[config.mk]
export PLATFORM = ihp-sg13g2
export DESIGN_NAME = lamp_shift_driver
export DESIGN_NICKNAME = d
export VERILOG_FILES = /design/src/rtl/lamp_shift_driver.sv
export SDC_FILE = /design/constraint.sdc
export NUM_CORES = 1
export LEC_CHECK = 0
export ABC_AREA = 1
export BUFFER_PORTS_ARGS = -buffer_cell sg13g2_buf_2
export CAP_MARGIN = 20
export CORE_MARGIN = 20
export CORE_UTILIZATION = 51
export CTS_CLUSTER_SIZE = 7
export DETAILED_ROUTE_END_ITERATION = 10
export PLACE_DENSITY = 0.72
export SKIP_LAST_GASP = 1
export SLEW_MARGIN = 20
export SYNTH_ARGS = -nofsm -noshare
export SYNTH_HDL_FRONTEND = slang
export SYNTH_SLANG_ARGS = --single-unit
[constraint.sdc]
create_clock -name clk -period 2 [get_ports clk]
set_input_delay 0.4 -clock clk [delete_from_list [all_inputs] [get_ports clk]]
set_output_delay 0.4 -clock clk [all_outputs]
set_load 0.05 [all_outputs]
[src/rtl/lamp_shift_driver.sv]
// Serialises the parallel lamp vector into a cascaded 74HC595-style chain (sclk/sdata/slatch).
// A frame is sent only when lamp differs from the last frame sent, or when a refresh is requested.

module lamp_shift_driver #(
  parameter int unsigned WIDTH     = 16,
  parameter int unsigned CLK_DIV   = 4,
  parameter bit          MSB_FIRST = 1'b1
) (
  input  logic             clk,
  input  logic             rst,
  input  logic [WIDTH-1:0] lamp,
  input  logic             refresh,
  output logic             sclk,
  output logic             sdata,
  output logic             slatch,
  output logic             busy,
  output logic             frame_done
);

  localparam int unsigned CW = $clog2(CLK_DIV + 1);
  localparam int unsigned BW = $clog2(WIDTH + 1);
  localparam logic [CW-1:0] CntLast = CW'(CLK_DIV - 1);
  localparam logic [BW-1:0] BitLast = BW'(WIDTH - 1);

  typedef enum logic [1:0] {StIdle, StShiftLo, StShiftHi, StLatch} state_e;

  state_e           state_q, state_d;
  logic [CW-1:0]    cnt_q, cnt_d;
  logic [BW-1:0]    bit_q, bit_d;
  logic [WIDTH-1:0] shadow_q, shadow_d;
  logic [WIDTH-1:0] last_q, last_d;
  logic             pend_q, pend_d;
  logic             sclk_q, sclk_d;
  logic             sdata_q, sdata_d;
  logic             slatch_q, slatch_d;
  logic             busy_q, busy_d;
  logic             done_q, done_d;
  logic [WIDTH-1:0] seq_d;
  logic             cnt_end;

  assign cnt_end = (cnt_q == CntLast);

  always_comb begin
    state_d  = state_q;
    cnt_d    = cnt_q;
    bit_d    = bit_q;
    shadow_d = shadow_q;
    last_d   = last_q;
    // Refresh requests seen mid-frame collapse into a single pending frame.
    pend_d   = pend_q | ((state_q != StIdle) & refresh);
    done_d   = 1'b0;

    unique case (state_q)
      StIdle: begin
        if ((lamp != last_q) || refresh || pend_q) begin
          state_d  = StShiftLo;
          shadow_d = lamp;
          bit_d    = '0;
          cnt_d    = '0;
          pend_d   = 1'b0;
        end
      end
      StShiftLo: begin
        if (cnt_end) begin
          cnt_d   = '0;
          state_d = StShiftHi;
        end else begin
          cnt_d = cnt_q + 1'b1;
        end
      end
      StShiftHi: begin
        if (cnt_end) begin
          cnt_d = '0;
          if (bit_q == BitLast) begin
            state_d = StLatch;
          end else begin
            bit_d   = bit_q + 1'b1;
            state_d = StShiftLo;
          end
        end else begin
          cnt_d = cnt_q + 1'b1;
        end
      end
      StLatch: begin
        if (cnt_end) begin
          cnt_d   = '0;
          state_d = StIdle;
          last_d  = shadow_q;
          done_d  = 1'b1;
        end else begin
          cnt_d = cnt_q + 1'b1;
        end
      end
      default: state_d = StIdle;
    endcase

    // Outputs are decoded from the next state so every pin comes straight from a flop.
    seq_d    = MSB_FIRST ? (shadow_d << bit_d) : (shadow_d >> bit_d);
    sclk_d   = (state_d == StShiftHi);
    slatch_d = (state_d == StLatch);
    busy_d   = (state_d != StIdle);
    sdata_d  = 1'b0;
    if ((state_d == StShiftLo) || (state_d == StShiftHi)) begin
      sdata_d = MSB_FIRST ? seq_d[WIDTH-1] : seq_d[0];
    end
  end

  always_ff @(posedge clk or posedge rst) begin
    if (rst) begin
      state_q  <= StIdle;
      cnt_q    <= '0;
      bit_q    <= '0;
      shadow_q <= '0;
      last_q   <= '0;
      pend_q   <= 1'b1;
      sclk_q   <= 1'b0;
      sdata_q  <= 1'b0;
      slatch_q <= 1'b0;
      busy_q   <= 1'b0;
      done_q   <= 1'b0;
    end else begin
      state_q  <= state_d;
      cnt_q    <= cnt_d;
      bit_q    <= bit_d;
      shadow_q <= shadow_d;
      last_q   <= last_d;
      pend_q   <= pend_d;
      sclk_q   <= sclk_d;
      sdata_q  <= sdata_d;
      slatch_q <= slatch_d;
      busy_q   <= busy_d;
      done_q   <= done_d;
    end
  end

  assign sclk       = sclk_q;
  assign sdata      = sdata_q;
  assign slatch     = slatch_q;
  assign busy       = busy_q;
  assign frame_done = done_q;

endmodule

== Word level (Yosys, flattened, before mapping) ==
Cells that the tools add are included.

* Memories: 0
* Bits in registers: 48
* Memory bits (read-only): 0
* Bits in latches: 0
* Word-level logic and storage cells: 54
* Bits of input ports: 19
* Output and inout port bits: 5
* Memory bits (writable): 0

* Mux-type cells: 20
* Shift operators: 1
* Reductions and logical operators: 8
* Equality and inequality tests: 10
* Order comparisons: 0
* Divide/modulo/power cells: 0
* Bitwise gates (word level): 2
* Multiply operators: 0
* Add/subtract/negate cells: 2

{| class="wikitable"
|+ Operators with widths
! cell !! number
|-
| 16-bit 2-to-1 mux || 2
|-
| 16-bit inequality test || 1
|-
| 16-bit by 5-bit << shifter with 16-bit output || 1
|-
| 5-bit 2-to-1 mux || 3
|-
| 2-bit 2-to-1 mux || 5
|-
| 5-bit one-hot mux with 2 select lines || 1
|-
| 2-bit == test (second input constant) || 4
|-
| 2-bit one-hot mux with 4 select lines || 1
|-
| 3-bit 2-to-1 mux || 2
|-
| 3-bit one-hot mux with 2 select lines || 1
|-
| 5-bit by 1-bit adder with 5-bit output (second input constant) || 1
|-
| 5-bit by 4-bit == test with 1-bit output (second input constant) || 1
|-
| 1-bit 2-to-1 mux || 5
|-
| 2-bit by 1-bit == test with 1-bit output (second input constant) || 2
|-
| 2-bit nonzero test || 2
|-
| 3-bit by 1-bit adder with 3-bit output (second input constant) || 1
|-
| 3-bit by 2-bit == test with 1-bit output (second input constant) || 1
|-
| 1-bit logical OR || 3
|-
| 3-bit OR reduction || 1
|-
| 2-bit zero test || 1
|-
| 2-bit inequality test (second input constant) || 1
|-
| 2-bit AND reduction || 1
|-
| 1-bit AND || 1
|-
| 1-bit OR || 1
|}

== Logic depth before layout (Yosys ltp) ==
Gate-level depths: netlist (run 1).

* Depth after elaboration: 8
* Mapped depth: 18
* Mapped depth without buffers: 17

== Least setup slack after synthesis (run 1) ==
No wires, ideal clock.

* Path kind: in2reg
* From: in refresh
* To: reg sdata_q, in the netlist sdata
* Path slack: 483 ps
* Setup time: 124 ps
* Stages: 18
* Required time: 1876 ps
* Arrival: 1393 ps
* Path buffers: 1
* Path through: inv_4 nand2_2 nor2_2 nand2_1 nor2_1 nand2_1 nor2_1 nand3_1 nand2_2 nand2_2 nand2_2 buf_8 nor2_2 nor2_2 nand2_1 nand3_1 nand3_1 a21oi_1

* Elaborated cells between the ends (all ways): 13
* Those cells by class: 2 x eq/ne; 1 x shift; 7 x mux; 3 x reduce/logical

{| class="wikitable"
|+ RTL lines
! what !! RTL line !! RTL
|-
| start, declared || 12 || <nowiki>input logic refresh,</nowiki>
|-
| 1-bit logical OR (2 in a row) || 55 || <nowiki>if ((lamp != last_q) || refresh || pend_q) begin</nowiki>
|-
| 5-bit 2-to-1 mux || 55 ||
|-
| 5-bit one-hot mux with 2 select lines || 53 || <nowiki>unique case (state_q)</nowiki>
|-
| named net bit_d[2] || 29 || <nowiki>logic [BW-1:0] bit_q, bit_d;</nowiki>
|-
| 16-bit by 5-bit << shifter with 16-bit output || 98 || <nowiki>seq_d = MSB_FIRST ? (shadow_d << bit_d) : (shadow_d >> bit_d);</nowiki>
|-
| 1-bit 2-to-1 mux || 103 || <nowiki>if ((state_d == StShiftLo) || (state_d == StShiftHi)) begin</nowiki>
|-
| named net sdata_d || 34 || <nowiki>logic sdata_q, sdata_d;</nowiki>
|-
| end signal, assigned || 129 || <nowiki>sdata_q <= sdata_d;</nowiki>
|-
| end, declared || 34 ||
|}

The timed path passes the listed nets, and every way through them passes these cells.
A chain may end at the register's enable or synchronous reset.

== Worst setup path in the final report (run 1) ==
* From: in lamp[5]
* To: reg sdata_q, in the netlist sdata

* Cells in the longest elaborated chain, start to end: 8
* Elaborated cells between the ends (all ways): 14
* Those cells by class: 3 x eq/ne; 1 x shift; 7 x mux; 3 x reduce/logical

{| class="wikitable"
|+ RTL lines
! what !! RTL line !! RTL
|-
| start, declared || 11 || <nowiki>input logic [WIDTH-1:0] lamp,</nowiki>
|-
| branches (longest 7 deep; another with 16-bit inequality test) || n/a ||
|-
| 1-bit 2-to-1 mux (*) || 103 ||
|-
| named net sdata_d || 34 ||
|}

Mark *: on every way through the listed nets, which the timed path passes.

==> results of run 1 <==
## worst min path at each step
stage,start,end,slack [ps]
CTS,shadow_q[8],last_q[8],290
global route,cnt_q[2],cnt_q[2],300
finish,shadow_q[0],last_q[0],280
detailed placement,shadow_q[8],last_q[8],280
floorplan,shadow_q[7],last_q[7],270
global placement,shadow_q[0],last_q[0],270
## sequential cells by signal (all words and copies together), names as in the netlist, 2 cells and up
name,flops
shadow_q,16
last_q,16
state_q,2
bit_q,5
cnt_q,3
## synthesized netlist by cell type, types with 4 or more instances
cell              n
sg13g2_dfrbpq_1  48
sg13g2_inv_1     48
sg13g2_nand2_1   46
sg13g2_nor2_1    37
sg13g2_nand3_1   20
sg13g2_o21ai_1   19
sg13g2_a21oi_1   16
sg13g2_xnor2_1   14
sg13g2_nand2_2    7
sg13g2_nor2_2     7
sg13g2_nand2b_1   5
sg13g2_a22oi_1    4
sg13g2_buf_8      4
sg13g2_nand3b_1   4
## metal layers
| layer | track usage [%] | routed length (um) | vias to the layer above |
|---|---|---|---|
| Metal4 | 0 | 119 | 4 |
| Metal1 | - | - | 1067 |
| Metal5 | 0 | 30 | - |
| Metal2 | 15.52 | 3958 | 823 |
| Metal3 | 9.542 | 3276 | 33 |
## final cells by class
| cell class | instances | area [um^2] |
|---|---|---|
| Fill cell | 463 | 3623 |
| Sequential cell | 48 | 2351 |
| Multi-Input combinational cell | 195 | 1813 |
| Timing Repair Buffer | 43 | 373.8 |
| Inverter | 51 | 286.7 |
| Clock buffer | 9 | 130.6 |
## report_power, final
group | internal (W) | switching (W)
combinational | 0.0000211 | 0.0000315
clock | 0.000165 | 0.000202
sequential | 0.00125 | 0.0000000000000000000234
## cells by family (layout without fill, tap and decap cells)
family                    Yosys count  in the layout  share of synthesized area [%]
muxes                               3              3                          1.190
AOI/OAI and AO/OA                  42             42                          8.760
xor gates and xnor gates           17             17                          5.393
buffers and inverters              59            103                          9.001
and+or+nand+nor                   133            133                          24.27
DFF                                48             48                          51.39
## stage by stage
stage          util, %  hold slack [ps]  worst slack [ps]  instances  instance area, um^2
2_1_floorplan        -            265.7             482.8        302                 4576
3_3_place_gp     56.24            272.6             117.7        337                 4824
3_5_place_dp     56.24            275.1             102.6        337                 4824
4_1_cts          57.76            288.1             359.0        346                 4955
5_1_grt          57.76            304.8             196.8        346                 4955
6_report         57.76            283.8             347.4        346                 4955
## critical path, cell delays in order
cell,delay [ps]
sg13g2_buf_2,70
sg13g2_inv_1,40
sg13g2_nor2_1,50
sg13g2_nor2_2,60
sg13g2_nand2_1,70
sg13g2_nor2_1,70
sg13g2_nand2_1,50
sg13g2_nor2_1,60
sg13g2_nand3_1,130
sg13g2_nand2_2,80
sg13g2_nand2_2,110
sg13g2_nand2_2,110
sg13g2_buf_1,130
sg13g2_nand2_1,60
sg13g2_nand3_1,50
sg13g2_nand3_1,90
sg13g2_nand3_1,60
sg13g2_a21oi_1,60
## cell usage in the layout, fill, tap and decap left out
cell type / count
sg13g2_nor2_2: 7
sg13g2_nor2b_1: 2
sg13g2_a21o_2: 1
sg13g2_buf_8: 1
sg13g2_nor4_2: 1
sg13g2_o21ai_1: 19
sg13g2_nand2b_1: 5
sg13g2_nand2_1: 46
sg13g2_nand3b_1: 4
sg13g2_nand2_2: 7
sg13g2_dfrbpq_1: 48
sg13g2_a21oi_1: 16
sg13g2_mux2_1: 3
sg13g2_or2_1: 1
sg13g2_inv_2: 2
sg13g2_nor2_1: 37
sg13g2_and2_1: 1
sg13g2_buf_4: 9
sg13g2_buf_2: 25
sg13g2_nand3_1: 20
sg13g2_nor4_1: 1
sg13g2_inv_1: 48
sg13g2_nor3_1: 1
sg13g2_xor2_1: 3
sg13g2_a21o_1: 2
sg13g2_a22oi_1: 4
sg13g2_xnor2_1: 14
sg13g2_buf_1: 17
sg13g2_inv_4: 1
==> impl_summary.md, run 1 <==
Run status
The flow ran to the end, and the final reports show no timing, DRC or antenna violations.

Clocking
The TritonCTS clock tree is built. Counting the buffers created by CTS gives 9. Once the clock tree was built, the resizer swapped 0 gates to a different size.

Clock tree synthesis selected as its root buffer the cell sg13g2_buf_4. The clock drives 48 sinks. The later pin in the worst-skew pair is clocked with a latency of 240 ps. The H-tree depth reported by CTS is 3. In this run the deepest clock path goes through 2 buffers. The hold buffer count at cts is 0.

The register clock-pin slew on the reported worst setup and hold paths is 50 ps. Post-CTS timing repair inserted 0 buffers for setup.

Pwr
The total power divided by cell area is 336.5 nW/um^2. The overall power after layout is 0.001668 W. The largest vdd supply drop is 0.002296 V. The analysis attributes to cell leakage a power of 250.1 nW.

Worst setup path
The startpoint kind of the worst setup timing path is an input port. The depth of the worst register-to-register path is 15. The critical register-to-register path startpoint is last_q[10]. The worst register-to-register path ends at sdata. Along the worst path, the maximum fanout reaches 8.

The endpoint required time on the critical path is 2120 ps. The endpoint kind of the worst setup timing path is a register. The critical path endpoint is sdata.

The arrival time reported for the critical path endpoint is 1780 ps. The type of the worst setup path is input port to register. The minimum setup slack among reg-to-reg paths is 390 ps. The worst setup path startpoint is lamp[5].

Flow run
The max-capacitance violation count is 0.

Global routing
After global routing the overflow that remains totals 0. Entering global routing, the biggest net connects 9 pins. The first global-routing pass estimated 11.97 mm of wire.

The number of global-route vias before repair is 1968. The number of antenna violations at the first check in global routing is 0. In the global route stage, overall resource usage came out at 6.082%.

Cells and area
The post-route netlist has around 16% of its cells at a drive strength greater than 1. The repair_antennas step left the layout with diodes totalling 0. Relative to the synthesized area, the layout overhead comes to 8.287%. In the final design database the tool counted between 300 and 400 nets.

Route
The DRC violation count after routing is 0. The first-pass iteration count of the detailed router is 4. The average detailed-routed wire length per instance is about 21 um. The residual antenna-violating net count after detailed routing is 0. The violation count after the first detailed-route iteration is 133.

The post-detailed-routing wire length is 7.384 mm. The overall via count from detail_route is between 1500 and 2000. In the routed layout, each cell is associated on average with a via count of 5.569.

Synthesis
Of the post-synthesis cell area, the dominant cell type holds about 51%. The number of distinct standard cells referenced by the synthesized netlist is 28. The summed instance area of the synthesized netlist is 4576 um^2. The warning count from the yosys run is 1. The register bit total from synthesis is 48. Yosys attributes the largest share of cell area to sg13g2_dfrbpq_1 (51%), sg13g2_nand2_1 (7.3%), sg13g2_nor2_1 (5.9%).

The post-synth net total is 321. For this run, the leading register cell type out of synthesis is sg13g2_dfrbpq_1. Summed over all instances, the cell type with the most area after synthesis is sg13g2_dfrbpq_1. The gate count after technology mapping is between 300 and 400. Sequential elements use 51.39% of the synthesized area. The synthesized area per cell is 15.15 um^2.

Timing
The max-fanout violation count is 0. At the pin with the least slew margin, the transition time is 343.9 ps. The ratio of final minimum period to clock period is between 80% and 90%. The final clock skew is 8.332 ps.

Headroom to the max-slew limit came out at between 80% and 90%. The final setup violation count is 0. For the final routed database, the setup TNS stands at 0 ps. Timing would allow up to slightly above 600 MHz. Setup repair after global routing left no endpoint under its margin. The final max-slew violation count is 0. The worst path needs approximately 1700 ps of the cycle, external delays included. The final number of hold-violating endpoints is 0.

Placed design
Buffers placed on the I/O ports in this run total 23. The detailed placement HPWL is 5.971 mm. At the end of routability-driven placement, the weighted congestion stood at 0.4746.

Floorplanning
Tap insertion was completed with 0 tapcells. The effective utilization at floorplan is between 50 and 60%. The chip height is 134.7 um. In this run the core area contains 24 standard-cell rows.

The full die area is approximately 18000 um^2. The placeable core region is 8578 um^2. The number of placed I/O pins is 24. The die is 134.7 um wide.

Worst hold path
Along the worst hold path, the cell count comes to 2. The tightest min-delay check is of the register to register type.
Power figures use the tool's default switching activity.
==> run 2, diff against run 1 <==
--- a/config.mk
+++ b/config.mk
@@ -12,7 +12,7 @@
 export CORE_UTILIZATION = 51
 export CTS_CLUSTER_SIZE = 7
 export DETAILED_ROUTE_END_ITERATION = 10
-export PLACE_DENSITY = 0.72
+export PLACE_DENSITY = 0.75
 export SKIP_LAST_GASP = 1
 export SLEW_MARGIN = 20
 export SYNTH_ARGS = -nofsm -noshare
==> constraint.sdc (replaced) <==
create_clock -name clk -period 1.4 [get_ports clk]
set_input_delay 0.28 -clock clk [delete_from_list [all_inputs] [get_ports clk]]
set_output_delay 0.28 -clock clk [all_outputs]
set_load 0.05 [all_outputs]
==> run 2 against run 1 <==
Net effect:
- the flow now finishes with violations (setup timing)
- flip-flop and latch count unchanged
- routed wire length up 12%
- critical path depth down 3
- sequential power up 42%
- highest routed layer is now Metal4
==> impl_summary.md, run 2 (synthesis results as in run 1) <==
Run status
The flow ran to the end, but the final reports show violations. The checks that failed: setup timing.

Placed design
The weighted congestion at the end of routability-driven global placement was 0.4737 (-0.19%). The detailed placement HPWL came to 6.562 mm (+9.9%). The number of port buffers came to 23 (unchanged). The number of placed instances with taps included is 398 (+18%).

Floorplanning
The chip height is 134.7 um (unchanged). The number of placed I/O pins is 24 (unchanged). The number of well-tap cells placed is 0 (unchanged).

The effective utilization at floorplan is 53.34% (unchanged). The width of the die is 134.7 um (unchanged). The placeable core region is 8578 um^2 (unchanged). The full die area is 18150 um^2 (unchanged). The number of rows in the core area came to 24 (unchanged).

Timing
The final critical path takes up 111.2% of the cycle. The worst setup slack after layout is -156.2 ps (-503.6 ps). The final max-slew violation count is 0 (unchanged). The post-route minimum period is roughly 1600 ps. The worst-case headroom to the max-slew limit is 90.22% (+3.9 points).

The transition time at the pin with the least slew margin is 245.1 ps (-98.80 ps). The summed negative setup slack over all endpoints is -156.2 ps (-156.2 ps). Setup repair after global routing could not meet its margin everywhere.

The final setup violation count is 1 (+1). The final clock skew is 3.780 ps (-4.552 ps). The maximum clock rate is 642.6 MHz.

The max-fanout violation count is 0 (unchanged). The final number of hold-violating endpoints was 0 (unchanged).

Clocking
The maximum buffer depth of the clock tree is 2 (unchanged). The hold buffer count at cts is 0 (unchanged). The H-tree depth reported by CTS is 3 (unchanged).

The register clock-pin slew on the reported worst setup and hold paths came to 50 ps (about the same). The TritonCTS clock tree is built. The CTS buffer count is 9 (unchanged). The source-to-sink clock delay at the later pin of the worst-skew pair was 230 ps (about the same). The number of sinks on the clock net is 48 (unchanged). Clock tree synthesis selected as its root buffer the cell sg13g2_buf_4.

Cells and area
The filler-free cell count of the finished design is 411 (+19%). The top cell types in the final layout, fill and taps aside, are sg13g2_buf_1 (73), sg13g2_dfrbpq_1 (48), sg13g2_inv_1 (47), sg13g2_nand2_1 (43), sg13g2_nor2_1 (34). The share of post-route cells with drive strength above 1 was 17.03% (+1.4 points). The final net count is 432 (+18%). The largest registers in the layout are last_q x16, shadow_q x16, bit_q x5. The synthesis-to-finish area growth is 20.98%.

The number of antenna diodes is 0 (unchanged). The library cell used most frequently in the layout, excluding fill and tap cells, is sg13g2_buf_1.

Route
The number of vias per cell after detailed routing came to 5.394 (-3.1%). The average detailed-routed wire length per instance came to 20.11 um (-5.8%). The first-pass iteration count of the detailed router is 4 (unchanged). The post-detailed-routing wire length is 8.265 mm (+12%).

The violation count after the first detailed-route iteration is 110 (-17%). The residual antenna-violating net count after detailed routing is 0 (unchanged). The overall via count from detail_route is 2217 (+15%).

The DRC violation count after routing was 0 (unchanged).

Global routing
The remaining global-route overflow is 0 (unchanged). The number of global-route vias before repair is 2179 (+11%). The largest net degree at the start of global routing was 9 (unchanged).

The global-route usage over all layers is 6.650% (+0.57 points). The number of antenna violations at the first check in global routing was 0 (unchanged). The global-route wire length before repair is 13.26 mm (+11%).

Worst setup path
The signal on the critical path passes through xnor2_1 > inv_1 > nor2_1 > nand2_1 > nor2_2 > nand3_1 > nand2_2 > buf_4 > nand2b_1 > o21ai_1 > a21oi_1 > nand2_1 > nand3_1 > nand3_1 > a21oi_1. The delay of the slowest cell on the worst path came to 190 ps (+60 ps). The highest fanout seen on the critical path was 7 (-1).

The minimum setup slack among reg-to-reg paths is -160 ps (-550 ps). The endpoint required time on the critical path came to 1510 ps (-610 ps). The type of the worst setup path is register to register. For this design, the slowest cell found on the critical path is sg13g2_dfrbpq_1.

The endpoint kind of the worst setup timing path is a register. The family with the most delay on the worst path is simple AND/OR/NAND/NOR gates. The cell repeated most along the worst path is sg13g2_nand3_1. The critical path buffer and inverter count is 2 (-1). The arrival time reported for the critical path endpoint was 1670 ps (-110 ps). The worst setup path is launched from a register.

Flow run
The max-capacitance violation count was 0 (unchanged).

Pwr
The total leakage power is 217.9 nW (-13%). The total power divided by cell area is 432.8 nW/um^2 (+29%). The largest vdd supply drop is 0.005146 V (+120%).

Worst hold path
The type of the most critical hold path is input port to async pin.
## run 2: changes by cell type in the layout (fill, tap and decap cells not counted), sizes merged
cell,change
buf,+65
## run 2: report_power, final
part / internal (W) / switching, W
Combinational: 0.0000382 / 0.0000512
Clock: 0.000236 / 0.000288
Sequential: 0.00178 / 0.0000000000000000000286
Total: 0.00206 / 0.000339
## run 2: worst register-to-register path, stage by stage, from the launching register on
cell and delay (ps):
sg13g2_dfrbpq_1 190, sg13g2_xnor2_1 130, sg13g2_inv_1 70, sg13g2_nor2_1 60, sg13g2_nand2_1 60, sg13g2_nor2_2 60
sg13g2_nand3_1 110, sg13g2_nand2_2 120, sg13g2_buf_4 150, sg13g2_nand2b_1 70, sg13g2_o21ai_1 70, sg13g2_a21oi_1 100
sg13g2_nand2_1 50, sg13g2_nand3_1 80, sg13g2_nand3_1 50, sg13g2_a21oi_1 70
## run 2: final cells by class
cell class	instances	area, um^2
fillers	454	3043
repair buffers	108	930.8
flip-flops and latches	48	2351
clock buffers	9	130.6
inverters	51	288.5
multi-input cells	195	1834
## run 2: final timing paths
kind                                 start     endpoint  cells past startpoint
worst max-delay path            last_q[15]        sdata                     15
worst min-delay path                   rst  shadow_q[3]                      2
worst max register to register  last_q[15]        sdata                     15
worst min register to register    cnt_q[2]     cnt_q[2]                      1
max in group asynchronous              rst     cnt_q[2]                      4
min in group clk                  cnt_q[2]     cnt_q[2]                      1
## run 2: per-layer routing
| layer | wire (um) | vias to the layer above | global-route usage, % |
|---|---|---|---|
| Metal3 | 3500 | 38 | 10.02 |
| Metal4 | 242 | 0 | 0 |
| Metal2 | 4522 | 976 | 17.52 |
| Metal1 | - | 1203 | - |
| Metal5 | 0 | - | 0 |
## run 2: through the flow
step	instance area [um^2]	setup slack [ps]	hold slack (ps)	power (W)	utilization [%]
3_5_place_dp	5296	-339.3	281.0	0.001893	61.74
6_report	5536	-156.2	268.6	0.002396	64.53
2_1_floorplan	4576	2.769	265.7	0.001842	-
3_3_place_gp	5296	-289.3	270.8	0.001892	61.74
4_1_cts	5452	-112.8	259.1	0.002412	63.56
5_1_grt	5536	-310.2	248.1	0.002471	64.53
## run 2: repair_timing
action / 4_1_cts / 5_1_grt
pin swaps: 2 / 8
resized for setup: 3 / 14
setup endpoints to repair: 1 / 13
setup buffers: 1 / 6
==> run 3, diff against run 2 <==
--- a/config.mk
+++ b/config.mk
@@ -5,7 +5,7 @@
 export SDC_FILE = /design/constraint.sdc
 export NUM_CORES = 1
 export LEC_CHECK = 0
-export ABC_AREA = 1
+export ABC_AREA = 0
 export BUFFER_PORTS_ARGS = -buffer_cell sg13g2_buf_2
 export CAP_MARGIN = 20
 export CORE_MARGIN = 20
@@ -13,7 +13,6 @@
 export CTS_CLUSTER_SIZE = 7
 export DETAILED_ROUTE_END_ITERATION = 10
 export PLACE_DENSITY = 0.75
-export SKIP_LAST_GASP = 1
 export SLEW_MARGIN = 20
 export SYNTH_ARGS = -nofsm -noshare
 export SYNTH_HDL_FRONTEND = slang
==> run 3 against run 2 <==
Net effect:
- first-iteration DRC count rose by 0.91%
- via count shrank 18%
- the run still ends with setup timing unresolved
- sequential power is essentially flat
- largest power group unchanged
- clock skew increased by 0.82 ps
- cell area down 2.4%
- register-to-register slack got worse by 270 ps
- clock power decreased by 1%
- highest routed layer unchanged
- critical path depth decreased by 6
==> impl_summary.md, run 3 <==
Floorplanning
The number of well-tap cells placed came to 0 (unchanged). The full die area came to 17280 um^2 (-4.8%). The number of rows in the core area is 23 (-4.2%).

The number of placed I/O pins was 24 (unchanged). The effective utilization at floorplan was 53.78% (+0.43 points). The chip height came to 131.4 um (-2.4%). The width of the die is 131.4 um (-2.4%). The placeable core region was 7929 um^2 (-7.6%).

Route
The number of vias per cell after detailed routing is 5.439 (+0.83%). The residual antenna-violating net count after detailed routing is 0 (unchanged). The first-pass iteration count of the detailed router was 4 (unchanged). The violation count after the first detailed-route iteration came to 111 (+0.91%). The post-detailed-routing wire length is 7.338 mm (-11%). The average detailed-routed wire length per instance was 21.90 um (+8.9%). The DRC violation count after routing came to 0 (unchanged). The overall via count from detail_route is 1822 (-18%).

Synthesis
The post-synth net total is 234 (-27%). The warning count from the yosys run came to 1 (unchanged). Of all cell types, the one taking the most synthesized area is sg13g2_dfrbpq_1. The register bit total from synthesis was 48 (unchanged).

The summed instance area of the synthesized netlist is 4264 um^2 (-6.8%). Among all flip-flop cells after synthesis, the most frequent one is sg13g2_dfrbpq_1. The portion of the post-synthesis area used by sequential elements is 55.15% (+3.8 points). The area fraction of the dominant cell type after synthesis is 55.15% (+3.8 points). The commonest cells after synthesis are sg13g2_dfrbpq_1 (48), sg13g2_inv_1 (44), sg13g2_mux2_1 (31). By area the synthesized netlist is led by sg13g2_dfrbpq_1 (55%), sg13g2_mux2_1 (13%), sg13g2_inv_1 (5.6%).

Yosys instantiated no cell more often than sg13g2_dfrbpq_1. The gate count after technology mapping is 215 (-29%). The number of distinct standard cells referenced by the synthesized netlist is 29 (+3.6%). The synthesized area per cell was 19.83 um^2 (+31%).

Clocking
The H-tree depth reported by CTS is 3 (unchanged). The cell sitting at the root of the clock tree is a sg13g2_buf_4. The register clock-pin slew on the reported worst setup and hold paths is 50 ps (about the same).

TritonCTS built the clock tree. The number of sinks on the clock net is 48 (unchanged). The maximum buffer depth of the clock tree is 2 (unchanged). The CTS buffer count is 9 (unchanged). The source-to-sink clock delay at the later pin of the worst-skew pair is 230 ps (about the same).

Cells and area
The layout filler cell count is 376 (-17%). In the final layout, the registers with the most flip-flops are last_q x16, shadow_q x16, bit_q x5. The share of post-route cells with drive strength above 1 was 20.60% (+3.6 points). Compared with the post-synthesis result, the final layout area differs by 26.72%. The number of antenna diodes is 0 (unchanged). The final net count is 356 (-18%). Leaving out fill and tap cells, the most frequent cell in the layout is sg13g2_buf_1. Leaving out fill and tap cells, the most frequent cells in the layout are sg13g2_buf_1 (74), sg13g2_dfrbpq_1 (44), sg13g2_inv_1 (39), sg13g2_buf_2 (35), sg13g2_mux2_1 (30).

Timing
The final clock skew is 4.604 ps (+0.8245 ps). The final number of hold-violating endpoints is 0 (unchanged). The maximum clock rate is 547.7 MHz (-15%). The worst-case headroom to the max-slew limit was 91.03% (+0.81 points). The final max-slew violation count is 0 (unchanged). The worst setup slack after layout is -425.9 ps (-269.7 ps).

Setup repair after global routing could not meet its margin everywhere. The worst hold slack across all endpoints is 256.0 ps (-12.59 ps). The final setup violation count came to 10 (+9). The post-route minimum period came to 1826 ps (+269.7 ps). The transition time at the pin with the least slew margin was 224.9 ps (-20.21 ps). The max-fanout violation count is 0 (unchanged). The ratio of final minimum period to clock period is 130.4% (+19 points).

Pwr
The combinational power share is 3.1% (-0.6 points). The total leakage power is 192.2 nW (-12%). The register share of total power was 74.9% (+0.5 points).

The largest vdd supply drop is 0.002663 V (-48%). The total power divided by cell area was 438.2 nW/um^2 (+1.3%). The switching power as a share of total power was 13.61% (-0.56 points).

The clock group share of total power is 21.9% (about the same). The overall power after layout is 0.002368 W (-1.2%). The power dissipated by switching net loads is 0.0003221 W (-5.1%). The internal portion of total power was 0.002045 W (-0.52%).

Global routing
The global-route usage over all layers is 6.140% (-0.51 points). The number of global-route vias before repair is 1966 (-9.8%). The global-route wire length before repair is 11.88 mm (-10%).

The largest net degree at the start of global routing was 9 (unchanged). The number of antenna violations at the first check in global routing is 0 (unchanged). The remaining global-route overflow is 0 (unchanged).

Flow run
The max-capacitance violation count was 0 (unchanged).

Worst setup path
The slowest cell on the critical path is sg13g2_mux4_1. The depth of the worst register-to-register path is 9 (-6). Traced cell by cell, the critical path runs through xnor2_1 > nand4_1 > or3_1 > o21ai_1 > buf_8 > mux2_1 > mux4_1 > a221oi_1 > and4_1.

The minimum setup slack among reg-to-reg paths is -430 ps (-270 ps). In this run the critical register-to-register path is captured at sdata. The endpoint kind of the worst setup timing path is a register. The delay of the slowest cell on the worst path is 210 ps (+20 ps).

The startpoint identified for the worst register-to-register timing path is last_q[11]. The worst setup path is launched from a register. The endpoint required time on the critical path is 1510 ps (about the same).

The highest fanout seen on the critical path was 6 (-1). The type of the worst setup path is register to register. The arrival time reported for the critical path endpoint is 1940 ps (+270 ps).

Worst hold path
The cell depth of the worst min-delay path is 3. The path with the worst hold slack has its endpoint at pend_q. The type of the most critical hold path is input port to register.

The startpoint identified for the worst hold timing path is refresh.

Run status
The flow ran to the end, but the final reports show violations. The checks that failed: setup timing.

Placed design
The detailed placement HPWL came to 5.814 mm (-11%). The weighted congestion at the end of routability-driven global placement is 0.4913 (+3.7%). The number of port buffers was 23 (unchanged).
-- run 3: critical path, delay by kind of cell (launching register included) --
| family | cells | cell delay, ps |
|---|---|---|
| flip-flops | 1 | 200 |
| AND/OR/NAND/NOR | 3 | 520 |
| multiplexers | 2 | 390 |
| AO/OA/AOI/OAI | 2 | 370 |
| buffers and inverters | 1 | 140 |
| XOR/XNOR | 1 | 100 |
-- run 3: kinds of logic (layout without fill, tap and decap cells) --
logic type | after synthesis | in the layout | share of synthesized area (%)
buffers and inverters | 51 | 171 | 7.362
DFF | 48 | 48 | 55.15
and+or+nand+nor | 48 | 48 | 10.98
muxes | 36 | 36 | 17.23
AOI/OAI and AO/OA | 16 | 16 | 3.830
xor gates and xnor gates | 16 | 16 | 5.447
-- run 3: how the worst max path moves through the flow --
stage | slack, ps | start | end | cells past startpoint
floorplan | -310 | lamp[13] | sdata | 9
global placement | -570 | lamp[13] | sdata | 11
detailed placement | -590 | lamp[11] | sdata | 10
CTS | -420 | last_q[13] | sdata | 10
global route | -520 | last_q[11] | sdata | 9
finish | -430 | last_q[11] | sdata | 9
-- run 3: layout make-up --
class / count / area, um^2 / area share, %
inverters: 45 / 259.5 / 4.802
multi-input cells: 116 / 1617 / 29.92
flip-flops and latches: 48 / 2359 / 43.65
clock buffers: 9 / 130.6 / 2.418
repair buffers: 117 / 1038 / 19.21
-- run 3: per-layer routing --
layer   GRT usage [%]  part of all wire, %  wire, um
Metal2          16.41                   57      4163
Metal3          8.983                   40      2967
Metal4         0.1356                  2.8       207
Metal5              0                    0         0
-- run 3: what timing repair did --
action,CTS,global route
setup endpoints to repair,18,24
hold buffers,0,0
setup buffers,8,9
pin swaps,9,8
resized for setup,5,22
gates cloned,0,0
-- run 3: per-stage QoR --
stage | setup WS (ps) | util, % | TNS (ps) | area [um^2] | cells
6_report | -425.9 | 68.15 | -887.2 | 5403 | 335
5_1_grt | -521.0 | 68.15 | -2253 | 5403 | 335
4_1_cts | -419.9 | 67.12 | -1033 | 5322 | 333
3_5_place_dp | -593.4 | 64.94 | -4359 | 5149 | 321
3_3_place_gp | -567.3 | 64.94 | -3595 | 5149 | 321
2_1_floorplan | -311.1 | - | -311.1 | 4264 | 215
-- run 3: power groups by stage --
stage	clock, W	sequential (W)	combinational, W
6_report	0.000519	0.00177	0.0000743
5_1_grt	0.000579	0.00177	0.0000809
4_1_cts	0.000533	0.00177	0.0000746
3_5_place_dp	0	0.00180	0.0000734
3_3_place_gp	0	0.00180	0.0000721
2_1_floorplan	0	0.00180	0.0000276
